File: config.mk
export PLATFORM = asap7
export DESIGN_NAME = display_packet_tx
export DESIGN_NICKNAME = d
export VERILOG_FILES = /design/src/rtl/display_packet_tx.sv
export SDC_FILE = /design/constraint.sdc
export NUM_CORES = 1
export LEC_CHECK = 0
export BUFFER_PORTS_ARGS = -buffer_cell BUFx2_ASAP7_75t_R
export CAP_MARGIN = 20
export CORE_UTILIZATION = 45
export CORNER = BC
export CTS_CLUSTER_SIZE = 30
export DETAILED_ROUTE_END_ITERATION = 8
export GPL_TIMING_DRIVEN = 0
export PLACE_DENSITY = 0.67
export SETUP_SLACK_MARGIN = 40.0
export SLEW_MARGIN = 30
export SYNTH_ARGS = -nofsm -noshare
export SYNTH_HDL_FRONTEND = slang
export SYNTH_SLANG_ARGS = --single-unit
File: constraint.sdc
# times in ps, capacitances in fF
create_clock -name clk1M8 -period 310 [get_ports clk1M8]
set_input_delay 15.5 -clock clk1M8 [delete_from_list [all_inputs] [get_ports clk1M8]]
set_output_delay 15.5 -clock clk1M8 [all_outputs]
set_load 2 [all_outputs]
File: src/rtl/display_packet_tx.sv
// Serial packet transmitter for the DisplayController link: two BCD digits go out as
// ASCII followed by a 0x00 terminator, each byte framed start/8 data LSB-first/even parity/stop.
module display_packet_tx #(
    parameter int CLKS_PER_BIT = 8,
    parameter int IDLE_BITS    = 1
) (
    input  logic       clk1M8,
    input  logic       rst,
    input  logic       start,
    input  logic [3:0] digit_tens,
    input  logic [3:0] digit_units,
    output logic       serial,
    output logic       busy,
    output logic       done
);

    localparam int CNT_W = (CLKS_PER_BIT > 1) ? $clog2(CLKS_PER_BIT) : 1;
    localparam int GAP_W = (IDLE_BITS > 1) ? $clog2(IDLE_BITS) : 1;
    localparam logic [CNT_W-1:0] CNT_LAST = CNT_W'(CLKS_PER_BIT - 1);
    localparam logic [GAP_W-1:0] GAP_LAST = GAP_W'((IDLE_BITS > 0) ? (IDLE_BITS - 1) : 0);
    localparam bit HAS_GAP = (IDLE_BITS > 0);

    typedef enum logic [2:0] {
        S_IDLE   = 3'd0,
        S_START  = 3'd1,
        S_DATA   = 3'd2,
        S_PARITY = 3'd3,
        S_STOP   = 3'd4,
        S_GAP    = 3'd5
    } state_t;

    function automatic logic [7:0] bcd_to_ascii(input logic [3:0] d);
        if (d <= 4'd9) begin
            return 8'h30 + {4'h0, d};
        end else begin
            return 8'h3F;
        end
    endfunction

    function automatic logic even_parity(input logic [7:0] b);
        return ^b;
    endfunction

    state_t           state_q, state_d;
    logic [CNT_W-1:0] clk_cnt_q, clk_cnt_d;
    logic [2:0]       bit_idx_q, bit_idx_d;
    logic [1:0]       byte_idx_q, byte_idx_d;
    logic [GAP_W-1:0] gap_cnt_q, gap_cnt_d;
    logic [3:0]       tens_q, tens_d;
    logic [3:0]       units_q, units_d;
    logic             serial_q, serial_d;
    logic             busy_q, busy_d;
    logic             done_q, done_d;
    logic             bit_end;
    logic             frame_end;
    logic [7:0]       cur_byte;

    // Next-state, counters and registered line value
    always_comb begin
        state_d    = state_q;
        clk_cnt_d  = clk_cnt_q;
        bit_idx_d  = bit_idx_q;
        byte_idx_d = byte_idx_q;
        gap_cnt_d  = gap_cnt_q;
        tens_d     = tens_q;
        units_d    = units_q;
        done_d     = 1'b0;
        frame_end  = 1'b0;
        bit_end    = (clk_cnt_q == CNT_LAST);

        if (state_q != S_IDLE) begin
            clk_cnt_d = bit_end ? '0 : clk_cnt_q + CNT_W'(1);
        end else begin
            clk_cnt_d = '0;
        end

        case (state_q)
            S_IDLE: begin
                if (start) begin
                    state_d    = S_START;
                    tens_d     = digit_tens;
                    units_d    = digit_units;
                    bit_idx_d  = 3'd0;
                    byte_idx_d = 2'd0;
                    gap_cnt_d  = '0;
                end else begin
                    state_d = S_IDLE;
                end
            end
            S_START: begin
                if (bit_end) begin
                    state_d   = S_DATA;
                    bit_idx_d = 3'd0;
                end else begin
                    state_d = S_START;
                end
            end
            S_DATA: begin
                if (bit_end && (bit_idx_q == 3'd7)) begin
                    state_d = S_PARITY;
                end else if (bit_end) begin
                    bit_idx_d = bit_idx_q + 3'd1;
                end else begin
                    state_d = S_DATA;
                end
            end
            S_PARITY: begin
                if (bit_end) begin
                    state_d = S_STOP;
                end else begin
                    state_d = S_PARITY;
                end
            end
            S_STOP: begin
                if (bit_end && HAS_GAP) begin
                    state_d   = S_GAP;
                    gap_cnt_d = '0;
                end else if (bit_end) begin
                    frame_end = 1'b1;
                end else begin
                    state_d = S_STOP;
                end
            end
            S_GAP: begin
                if (bit_end && (gap_cnt_q == GAP_LAST)) begin
                    frame_end = 1'b1;
                end else if (bit_end) begin
                    gap_cnt_d = gap_cnt_q + GAP_W'(1);
                end else begin
                    state_d = S_GAP;
                end
            end
            default: begin
                state_d = S_IDLE;
            end
        endcase

        // End of one byte's frame plus idle gap: next byte or packet complete
        if (frame_end && (byte_idx_q < 2'd2)) begin
            byte_idx_d = byte_idx_q + 2'd1;
            state_d    = S_START;
        end else if (frame_end) begin
            state_d = S_IDLE;
            done_d  = 1'b1;
        end else begin
            done_d = 1'b0;
        end

        case (byte_idx_d)
            2'd0:    cur_byte = bcd_to_ascii(tens_d);
            2'd1:    cur_byte = bcd_to_ascii(units_d);
            default: cur_byte = 8'h00;
        endcase

        case (state_d)
            S_START:  serial_d = 1'b0;
            S_DATA:   serial_d = cur_byte[bit_idx_d];
            S_PARITY: serial_d = even_parity(cur_byte);
            default:  serial_d = 1'b1;
        endcase

        busy_d = (state_d != S_IDLE);
    end

    // State and output registers
    always_ff @(posedge clk1M8 or posedge rst) begin
        if (rst) begin
            state_q    <= S_IDLE;
            clk_cnt_q  <= '0;
            bit_idx_q  <= 3'd0;
            byte_idx_q <= 2'd0;
            gap_cnt_q  <= '0;
            tens_q     <= 4'd0;
            units_q    <= 4'd0;
            serial_q   <= 1'b1;
            busy_q     <= 1'b0;
            done_q     <= 1'b0;
        end else begin
            state_q    <= state_d;
            clk_cnt_q  <= clk_cnt_d;
            bit_idx_q  <= bit_idx_d;
            byte_idx_q <= byte_idx_d;
            gap_cnt_q  <= gap_cnt_d;
            tens_q     <= tens_d;
            units_q    <= units_d;
            serial_q   <= serial_d;
            busy_q     <= busy_d;
            done_q     <= done_d;
        end
    end

    assign serial = serial_q;
    assign busy   = busy_q;
    assign done   = done_q;

endmodule

==> metrics.txt, run 1 <==
vias in the first global route 1,631; Async SR Flop Fraction 100%; worst r2r path cells 9; GRT Util Overall 6.75%; Fin. Hold Viols 0; Yosys warnings 1; clk sink count 23; cell area after synthesis 22.7 um2; global route overflow 0; RSZ-0062 raised after global routing yes; dpl hpwl 320 um; Seq pwr share 56.7%; Rows 26; Register-to-Register Setup Slack 35 ps; P_leak 17.5 nW; Non-Filler Instances 279; Most used DFF post-synth DFFASRHQNx1; clock skew 2.72 ps; Max IR drop VDD 1.71 mV; Clock Power Share 34.5%; routed vias 1,693; number of buffers created by CTS 3; first-pass GRT wire length 703 um; Worst-Margin Slew 147 ps; H-tree depth 1; Initial Util 45.7%; Netlist cell types 33; post-layout minimum cycle time 275 ps; wire length on M2 157 um; Int Pwr 0.106 mW; hold depth 3; Final Routed Wirelength 426 um; vias per inst 6.07; die height 9.10 um; sw frac 28.2%; placed inst area 26.1 um2; HP Start digit_tens[0]; fraction of layout cells with a size suffix above 1 31.7%; Worst EP arrival 298 ps; Placed Instances 258; worst hold slack 2.81 ps; worst hold endpoint tens_q[0]; total inserted antenna cells 0; synth top area cells DFFASRHQNx1, AO21x1, OA21x2; Yosys top cell by area DFFASRHQNx1; Wirelength per Cell 1.53 um; gp weighted congestion 0.529; Die ar. 82.8 um2; share of the yosys chip area belonging to registers 38.4%; M4 Routed Length 25 um; max-slew violations 0; clock buffer depth 2; Final nets 239; DRC Markers 0; IO buf count 13; CTS root buf BUFx2; number of DRC markers in iteration 0 26; Synth top area share 38.4%; M3 WL 237 um; Yosys reg bits 23; core footprint 49.7 um2; area delta synth->final 22.6%; period utilisation layout 88.6%; final setup fails 0; Psw 0.0414 mW; Max Cap Viol 0; Final Power 0.147 mW; syn avg cell area 0.133 um2; worst setup path category flop to flop; Worst-Skew Late Latency 35 ps; reg-to-reg startpoint state_q[0]; number of top-level pins 14; Reg clk slew, reported paths 28 ps; Synth Instances 171; fillcell total 283; Reg-to-Reg End serial; crit path launch type flop; post-route cell area 27.8 um2; Worst setup EP type flop; fmax 3640 MHz; worst path required time 333 ps; status complete, no violations; min-delay worst type input pin to flop; TNS Setup 0 ps; Die W 9.10 um; combinational share of power 8.8%; PwrDens 5280 nW/um2; crit-path max FO 5; CTS tree done; ANT nets after route 0; Max-Slew Margin vs Limit 54.1%; detailed-router iteration count before antenna repair 3; largest net degree at the start of global routing 24
-- worst max-delay path, stage by stage (launching register included) --
cell	delay (ps)
DFFASRHQNx1	46
BUFx6f	16
OR4x1	35
OR4x1	38
OR3x2	31
NAND2x2	12
AO32x1	24
XOR2x1	19
XNOR2x1	17
AO211x2	21
-- logic make-up after synthesis --
family                    synth area share, %
and+or+nand+nor                          25.1
AOI/OAI and AO/OA                        26.7
buffers and inverters                    6.68
DFF                                      38.4
xor gates and xnor gates                 2.95
other                                   0.193
-- state kept, by name (all words and copies together) (netlist names) --
| register | count |
|---|---|
| tens_q | 4 |
| units_q | 4 |
| bit_idx_q | 3 |
| clk_cnt_q | 3 |
| state_q | 3 |
| byte_idx_q | 2 |
| busy | 1 |
| done | 1 |
| gap_cnt_q | 1 |
| serial | 1 |
-- worst max-delay path by stage --
stage / start / endpoint / cells after the start
after floorplan: clk_cnt_q[0] / serial / 8
after global placement: clk_cnt_q[0] / serial / 8
after detailed placement: clk_cnt_q[0] / serial / 8
after CTS: state_q[0] / serial / 9
after global routing: state_q[0] / serial / 9
final: state_q[0] / serial / 9
-- power by group through the flow --
stage / clock (mW) / combinational (mW) / sequential [mW]
2_1_floorplan: 0 / 0.00592 / 0.0861
3_3_place_gp: 0 / 0.0105 / 0.0861
3_5_place_dp: 0 / 0.0107 / 0.0861
4_1_cts: 0.0520 / 0.0126 / 0.0834
5_1_grt: 0.0549 / 0.0137 / 0.0834
6_report: 0.0508 / 0.0129 / 0.0834
-- timing repair --
action	CTS	global route
pin swaps	8	5
endpoints found under the setup margin	1	1
setup buffers	6	3
resized for setup	1	2
hold buffers	7	1
hold endpoints to repair	7	1
-- layout make-up --
class | instances | area [um2] | area share, %
Buffer | 10 | 0.860 | 3.09
Clock buffer | 4 | 0.292 | 1.05
Inverter | 16 | 0.700 | 2.51
Multi-Input combinational cell | 121 | 12.4 | 44.6
Sequential cell | 23 | 8.72 | 31.3
Tap cell | 52 | 1.52 | 5.45
Tie cell | 23 | 1.01 | 3.61
Timing Repair Buffer | 30 | 2.32 | 8.33
-- routing by layer --
layer | part of all wire, % | GRT usage [%] | vias to the layer above
M6 | 0 | 0 | 0
M3 | 56 | 14.8 | 54
M4 | 5.9 | 1.75 | 8
M2 | 37 | 14.3 | 952
M7 | 0 | 0 | -
M1 | - | - | 679
M5 | 1.6 | 1.66 | 0
-- placed cells by master (no fill, tap or decap), types with 2 or more instances in the layout --
cell type    netlist  routed
AO21x1            24      24
NOR3x1             3       3
OR4x1              5       5
INVx1             16      16
AOI21x1            3       3
OA211x2            5       5
NAND2x1           13      13
NOR2x1            16      16
TIEHIx1            1      23
OR3x1             11      11
AND2x2             3       3
BUFx2              8      30
OA21x2            14      14
DFFASRHQNx1       23      23
AND3x1             5       5
BUFx3              1      13
AO32x1             2       2
OAI21x1            3       3
-- Yosys cell counts, types with 5 or more instances --
cell type,count
OR3x1,11
BUFx2,8
INVx1,16
AO21x1,24
NOR2x1,16
NAND2x1,13
AND3x1,5
DFFASRHQNx1,23
OR4x1,5
OA211x2,5
OA21x2,14
-- metrics by stage --
stage / utilization [%] / worst slack (ps)
after floorplan: - / 39.6
after global placement: 52.6 / 29.3
after detailed placement: 52.6 / 27.0
after CTS: 55.3 / 34.5
after global routing: 56.0 / 30.6
final: 56.0 / 35.5
Note: power is estimated with default switching activity, not from simulation.
==> run 2: changes to the inputs <==
CORE_UTILIZATION = 55   (was 45)
PLACE_DENSITY = 0.78   (was 0.67)
==> metrics.txt, run 2 (same netlist as run 1, synthesis figures left out) <==
Die ar. 71.0 um2 (was 82.8 um2); IO buf count 13 (unchanged); Max-Slew Margin vs Limit 55.1% (was 54.1%); CTS root buf BUFx2 (unchanged); placed inst area 26.0 um2 (was 26.1 um2); Worst EP arrival 294 ps (was 298 ps); Initial Util 57.4% (was 45.7%); total inserted antenna cells 0 (unchanged); routed vias 1,722 (was 1,693); Int Pwr 0.123 mW (was 0.106 mW); Worst-Margin Slew 144 ps (was 147 ps); RSZ-0062 raised after global routing yes (unchanged); Non-Filler Instances 273 (was 279); Final Power 0.166 mW (was 0.147 mW); core footprint 39.6 um2 (was 49.7 um2); status complete, no violations (unchanged); Die W 8.42 um (was 9.10 um); DRC Markers 0 (unchanged); Fin. Hold Viols 0 (unchanged); Wirelength per Cell 1.54 um (was 1.53 um); biggest regs tens_q x4, units_q x4 (unchanged); post-layout minimum cycle time 268 ps (was 275 ps); Seq pwr share 50.4% (was 56.7%); gp weighted congestion 0.480 (was 0.529); crit path launch type flop (unchanged); Reg clk slew, reported paths 29 ps (was 28 ps); crit path to serial (unchanged); combinational share of power 7.7% (was 8.8%); GRT Util Overall 7.34% (was 6.75%); global route overflow 0 (unchanged); hold depth 3 (unchanged); TNS Setup 0 ps (unchanged); area delta synth->final 23.3% (was 22.6%); Max IR drop VDD 3.08 mV (was 1.71 mV); max-slew violations 0 (unchanged); number of top-level pins 14 (unchanged); number of buffers created by CTS 3 (unchanged); Final nets 239 (unchanged); PwrDens 5910 nW/um2 (was 5280 nW/um2); Worst-Skew Late Latency 36 ps (was 35 ps); clock buffer depth 2 (unchanged); P_leak 18.0 nW (was 17.5 nW); CP Launch Point state_q[0] (unchanged); H-tree depth 1 (unchanged); Rows 23 (was 26); min-delay worst type input pin to flop (unchanged); largest net degree at the start of global routing 24 (unchanged); most frequent CP cell OR4x1 (unchanged); ANT nets after route 0 (unchanged); worst path required time 336 ps (was 333 ps); CTS tree done (unchanged); fraction of layout cells with a size suffix above 1 32.6% (was 31.7%); Psw 0.0422 mW (was 0.0414 mW); dpl hpwl 308 um (was 320 um); Placed Instances 252 (was 258); Max Cap Viol 0 (unchanged); first-pass GRT wire length 662 um (was 703 um); clk sink count 23 (unchanged); CP Cell Sequence BUFx6f, OR4x1, OR4x1, AND2x2, OA211x2, AO21x1, XOR2x2, XNOR2x1, AO211x2 (was BUFx6f, OR4x1, OR4x1, OR3x2, NAND2x2, AO32x1, XOR2x1, XNOR2x1, AO211x2); CP max-delay cell DFFASRHQNx1 (unchanged); Final Routed Wirelength 421 um (was 426 um); vias in the first global route 1,504 (was 1,631); sw frac 25.5% (was 28.2%); number of DRC markers in iteration 0 44 (was 26); fmax 3730 MHz (was 3640 MHz); crit-path max FO 6 (was 5); Clock Power Share 41.9% (was 34.5%); detailed-router iteration count before antenna repair 2 (was 3); final setup fails 0 (unchanged); die height 8.42 um (was 9.10 um); post-route cell area 28.0 um2 (was 27.8 um2); Worst setup EP type flop (unchanged); worst setup path category flop to flop (unchanged); reg-to-reg startpoint state_q[0] (unchanged); period utilisation layout 86.5% (was 88.6%); clock skew 3.38 ps (was 2.72 ps); commonest non-fill, non-tap cell in the layout BUFx2 (unchanged); Reg-to-Reg End serial (unchanged); worst r2r path cells 9 (unchanged); vias per inst 6.31 (was 6.07); Register-to-Register Setup Slack 42 ps (was 35 ps); CP max stage delay 46 ps (about the same); leading cell types in the layout, fill and taps excluded BUFx2, AO21x1, DFFASRHQNx1, TIEHIx1 (unchanged)
## run 2: per-stage QoR
stage	hold WS (ps)	setup WS (ps)	utilization (%)
global route	1.48	38.4	70.7
detailed placement	32.7	29.7	65.6
CTS	2.61	40.0	69.2
finish	2.41	41.9	70.7
floorplan	18.4	39.6	-
global placement	32.1	30.3	65.6
## run 2: power groups by stage
stage	sequential, mW	combinational, mW	clock, mW
final	0.0834	0.0128	0.0693
after global routing	0.0834	0.0134	0.0730
after CTS	0.0834	0.0125	0.0709
after detailed placement	0.0861	0.0105	0
after global placement	0.0861	0.0104	0
after floorplan	0.0861	0.00592	0
## run 2: layer usage
metal	share of wire, %	track usage [%]	up-vias	wire [um]
M4	9.5	1.56	10	40
M6	0	0	0	0
M3	51	15.1	114	214
M7	0	0	-	0
M2	37	17.7	920	156
M1	-	-	678	-
M5	2.4	1.45	0	10
## run 2: worst max-delay path, delay by kind of cell (launching register included)
family                    cells  cell delay [ps]
AOI/OAI and AO/OA             3               67
xor gates and xnor gates      2               42
buffers and inverters         1               17
DFF                           1               46
and+or+nand+nor               3               85
## run 2: worst min-delay path by stage
| stage | startpoint | to | slack, ps |
|---|---|---|---|
| 2_1_floorplan | digit_tens[2] | tens_q[2] | 18 |
| 3_3_place_gp | digit_units[0] | units_q[0] | 32 |
| 3_5_place_dp | digit_units[0] | units_q[0] | 33 |
| 4_1_cts | digit_units[0] | units_q[0] | 3 |
| 5_1_grt | digit_units[0] | units_q[0] | 1 |
| 6_report | digit_units[0] | units_q[0] | 2 |
## run 2: layout make-up
| class | instances | area, um2 |
|---|---|---|
| Sequential cell | 23 | 8.72 |
| Timing Repair Buffer | 30 | 2.33 |
| Buffer | 10 | 0.948 |
| Fill cell | 215 | 11.6 |
| Tap cell | 46 | 1.34 |
| Tie cell | 23 | 1.01 |
| Multi-Input combinational cell | 121 | 12.5 |
| Clock buffer | 4 | 0.452 |
| Inverter | 16 | 0.700 |
## run 2: repair_timing
item,CTS,global route
endpoints found under the setup margin,1,1
resized for setup,3,4
pin swaps,4,5
hold buffers,7,0
setup buffers,5,5
hold endpoints to repair,7,0
==> run 3: changes to the inputs <==
CORE_ASPECT_RATIO = 0.7   (was unset)
==> metrics.txt, run 3 (same netlist as run 1, synthesis figures left out) <==
Reg-to-Reg End serial (unchanged); TNS Setup 0 ps (unchanged); final setup fails 0 (unchanged); Final Routed Wirelength 408 um (was 421 um); largest net degree at the start of global routing 24 (unchanged); reg-to-reg startpoint state_q[0] (unchanged); global route overflow 0 (unchanged); Register-to-Register Setup Slack 41 ps (was 42 ps); Final Power 0.166 mW (about the same); number of DRC markers in iteration 0 56 (was 44); Int Pwr 0.123 mW (about the same); leading cell types in the layout, fill and taps excluded BUFx2, AO21x1, DFFASRHQNx1, TIEHIx1 (unchanged); Die W 9.68 um (was 8.42 um); crit-path max FO 5 (was 6); sw frac 25.7% (was 25.5%); Max Cap Viol 0 (unchanged); routed vias 1,753 (was 1,722); number of buffers created by CTS 3 (unchanged); P_leak 17.8 nW (was 18.0 nW); max-slew violations 0 (unchanged); Placement Setup Slack 29.4 ps (was 29.7 ps); biggest regs tens_q x4, units_q x4 (unchanged); ANT nets after route 0 (unchanged); Rows 19 (was 23); Worst setup EP type flop (unchanged); Wirelength per Cell 1.54 um (about the same); Max IR drop VDD 3.57 mV (was 3.08 mV); Worst-Margin Slew 144 ps (about the same); detailed-router iteration count before antenna repair 6 (was 2); Seq pwr share 50.3% (was 50.4%); post-layout minimum cycle time 269 ps (was 268 ps); period utilisation layout 86.6% (was 86.5%); number of top-level pins 14 (unchanged); worst setup path category flop to flop (unchanged); Psw 0.0426 mW (was 0.0422 mW); Reg clk slew, reported paths 29 ps (about the same); CP Cell Sequence BUFx6f, OR4x1, OR4x1, OR3x2, NAND2x2, AO21x2, XOR2x2, XNOR2x1, AO211x2 (was BUFx6f, OR4x1, OR4x1, AND2x2, OA211x2, AO21x1, XOR2x2, XNOR2x1, AO211x2); H-tree depth 1 (unchanged); CTS tree done (unchanged); die height 7.38 um (was 8.42 um); Fin. Hold Viols 0 (unchanged); Final nets 239 (unchanged); core footprint 39.1 um2 (was 39.6 um2); vias per inst 6.62 (was 6.31); clock skew 3.40 ps (was 3.38 ps); worst r2r path cells 9 (unchanged); total inserted antenna cells 0 (unchanged); CP Launch Point state_q[0] (unchanged); worst path required time 336 ps (about the same); Setup WS post-layout 41.5 ps (was 41.9 ps); post-route cell area 27.6 um2 (was 28.0 um2); dpl hpwl 309 um (was 308 um); fraction of layout cells with a size suffix above 1 31.7% (was 32.6%); placed inst area 25.7 um2 (was 26.0 um2); Worst-Skew Late Latency 36 ps (about the same); crit path to serial (unchanged); Clock Power Share 42.1% (was 41.9%); Die ar. 71.4 um2 (was 71.0 um2); CP max-delay cell DFFASRHQNx1 (unchanged); PwrDens 6010 nW/um2 (was 5910 nW/um2); CP max stage delay 47 ps (was 46 ps); area delta synth->final 21.6% (was 23.3%); status complete, no violations (unchanged); first-pass GRT wire length 684 um (was 662 um); commonest non-fill, non-tap cell in the layout BUFx2 (unchanged); crit path launch type flop (unchanged); GRT Util Overall 7.66% (was 7.34%); Max-Slew Margin vs Limit 55.0% (was 55.1%); min-delay worst type input pin to flop (unchanged); Initial Util 58.1% (was 57.4%); RSZ-0062 raised after global routing yes (unchanged); CTS root buf BUFx2 (unchanged); DRC Markers 0 (unchanged); worst hold slack 2.36 ps (was 2.41 ps); clock buffer depth 2 (unchanged); combinational share of power 7.6% (was 7.7%); vias in the first global route 1,582 (was 1,504); Worst EP arrival 295 ps (was 294 ps); fmax 3720 MHz (was 3730 MHz); gp weighted congestion 0.558 (was 0.480); clk sink count 23 (unchanged); most frequent CP cell OR4x1 (unchanged); IO buf count 13 (unchanged)
-- run 3: power groups by stage --
stage	Combinational, mW	Clock (mW)	Sequential, mW
2_1_floorplan	0.00592	0	0.0861
3_3_place_gp	0.0104	0	0.0861
3_5_place_dp	0.0106	0	0.0861
4_1_cts	0.0125	0.0711	0.0834
5_1_grt	0.0134	0.0737	0.0834
6_report	0.0126	0.0698	0.0834
-- run 3: how the worst min path moves through the flow --
stage                        start  depth (start not counted)    endpoint
global placement    digit_units[0]                          2  units_q[0]
CTS                  digit_tens[0]                          3   tens_q[0]
floorplan            digit_tens[2]                          1   tens_q[2]
global route         digit_tens[0]                          3   tens_q[0]
finish              digit_units[0]                          3  units_q[0]
detailed placement  digit_units[0]                          2  units_q[0]
-- run 3: worst max-delay path, delay by kind of cell (launching register included) --
| kind | cells | cell delay, ps |
|---|---|---|
| simple gates | 4 | 111 |
| flops | 1 | 47 |
| xor+xnor | 2 | 42 |
| compound gates | 2 | 40 |
| buf+inv | 1 | 16 |
-- run 3: metrics by stage --
stage / util [%] / instances
4_1_cts: 69.5 / 260
5_1_grt: 70.7 / 265
3_3_place_gp: 65.8 / 244
6_report: 70.7 / 265
2_1_floorplan: - / 193
3_5_place_dp: 65.8 / 244
-- run 3: area by class of cell --
| cell class | instances | area (um2) |
|---|---|---|
| buffer | 10 | 0.860 |
| clock buffer | 4 | 0.452 |
| fill | 205 | 11.5 |
| inverter | 16 | 0.700 |
| multi-input combinational | 121 | 12.4 |
| sequential | 23 | 8.72 |
| tap | 38 | 1.11 |
| tie | 23 | 1.01 |
| timing repair buffer | 30 | 2.33 |
-- run 3: metal layers --
layer	wire [um]	global-route usage, %	vias up
M1	-	-	677
M6	0	0	0
M7	0	0	-
M2	160	19.2	938
M3	187	14.4	127
M4	51	2.24	11
M5	9	1.73	0
-- run 3: repair_timing --
action	CTS	global route
setup endpoints to repair	1	1
pin swaps	3	7
resized for setup	3	0
hold buffers	7	0
setup buffers	5	5
gates cloned	0	0
endpoints found under the hold margin	7	0
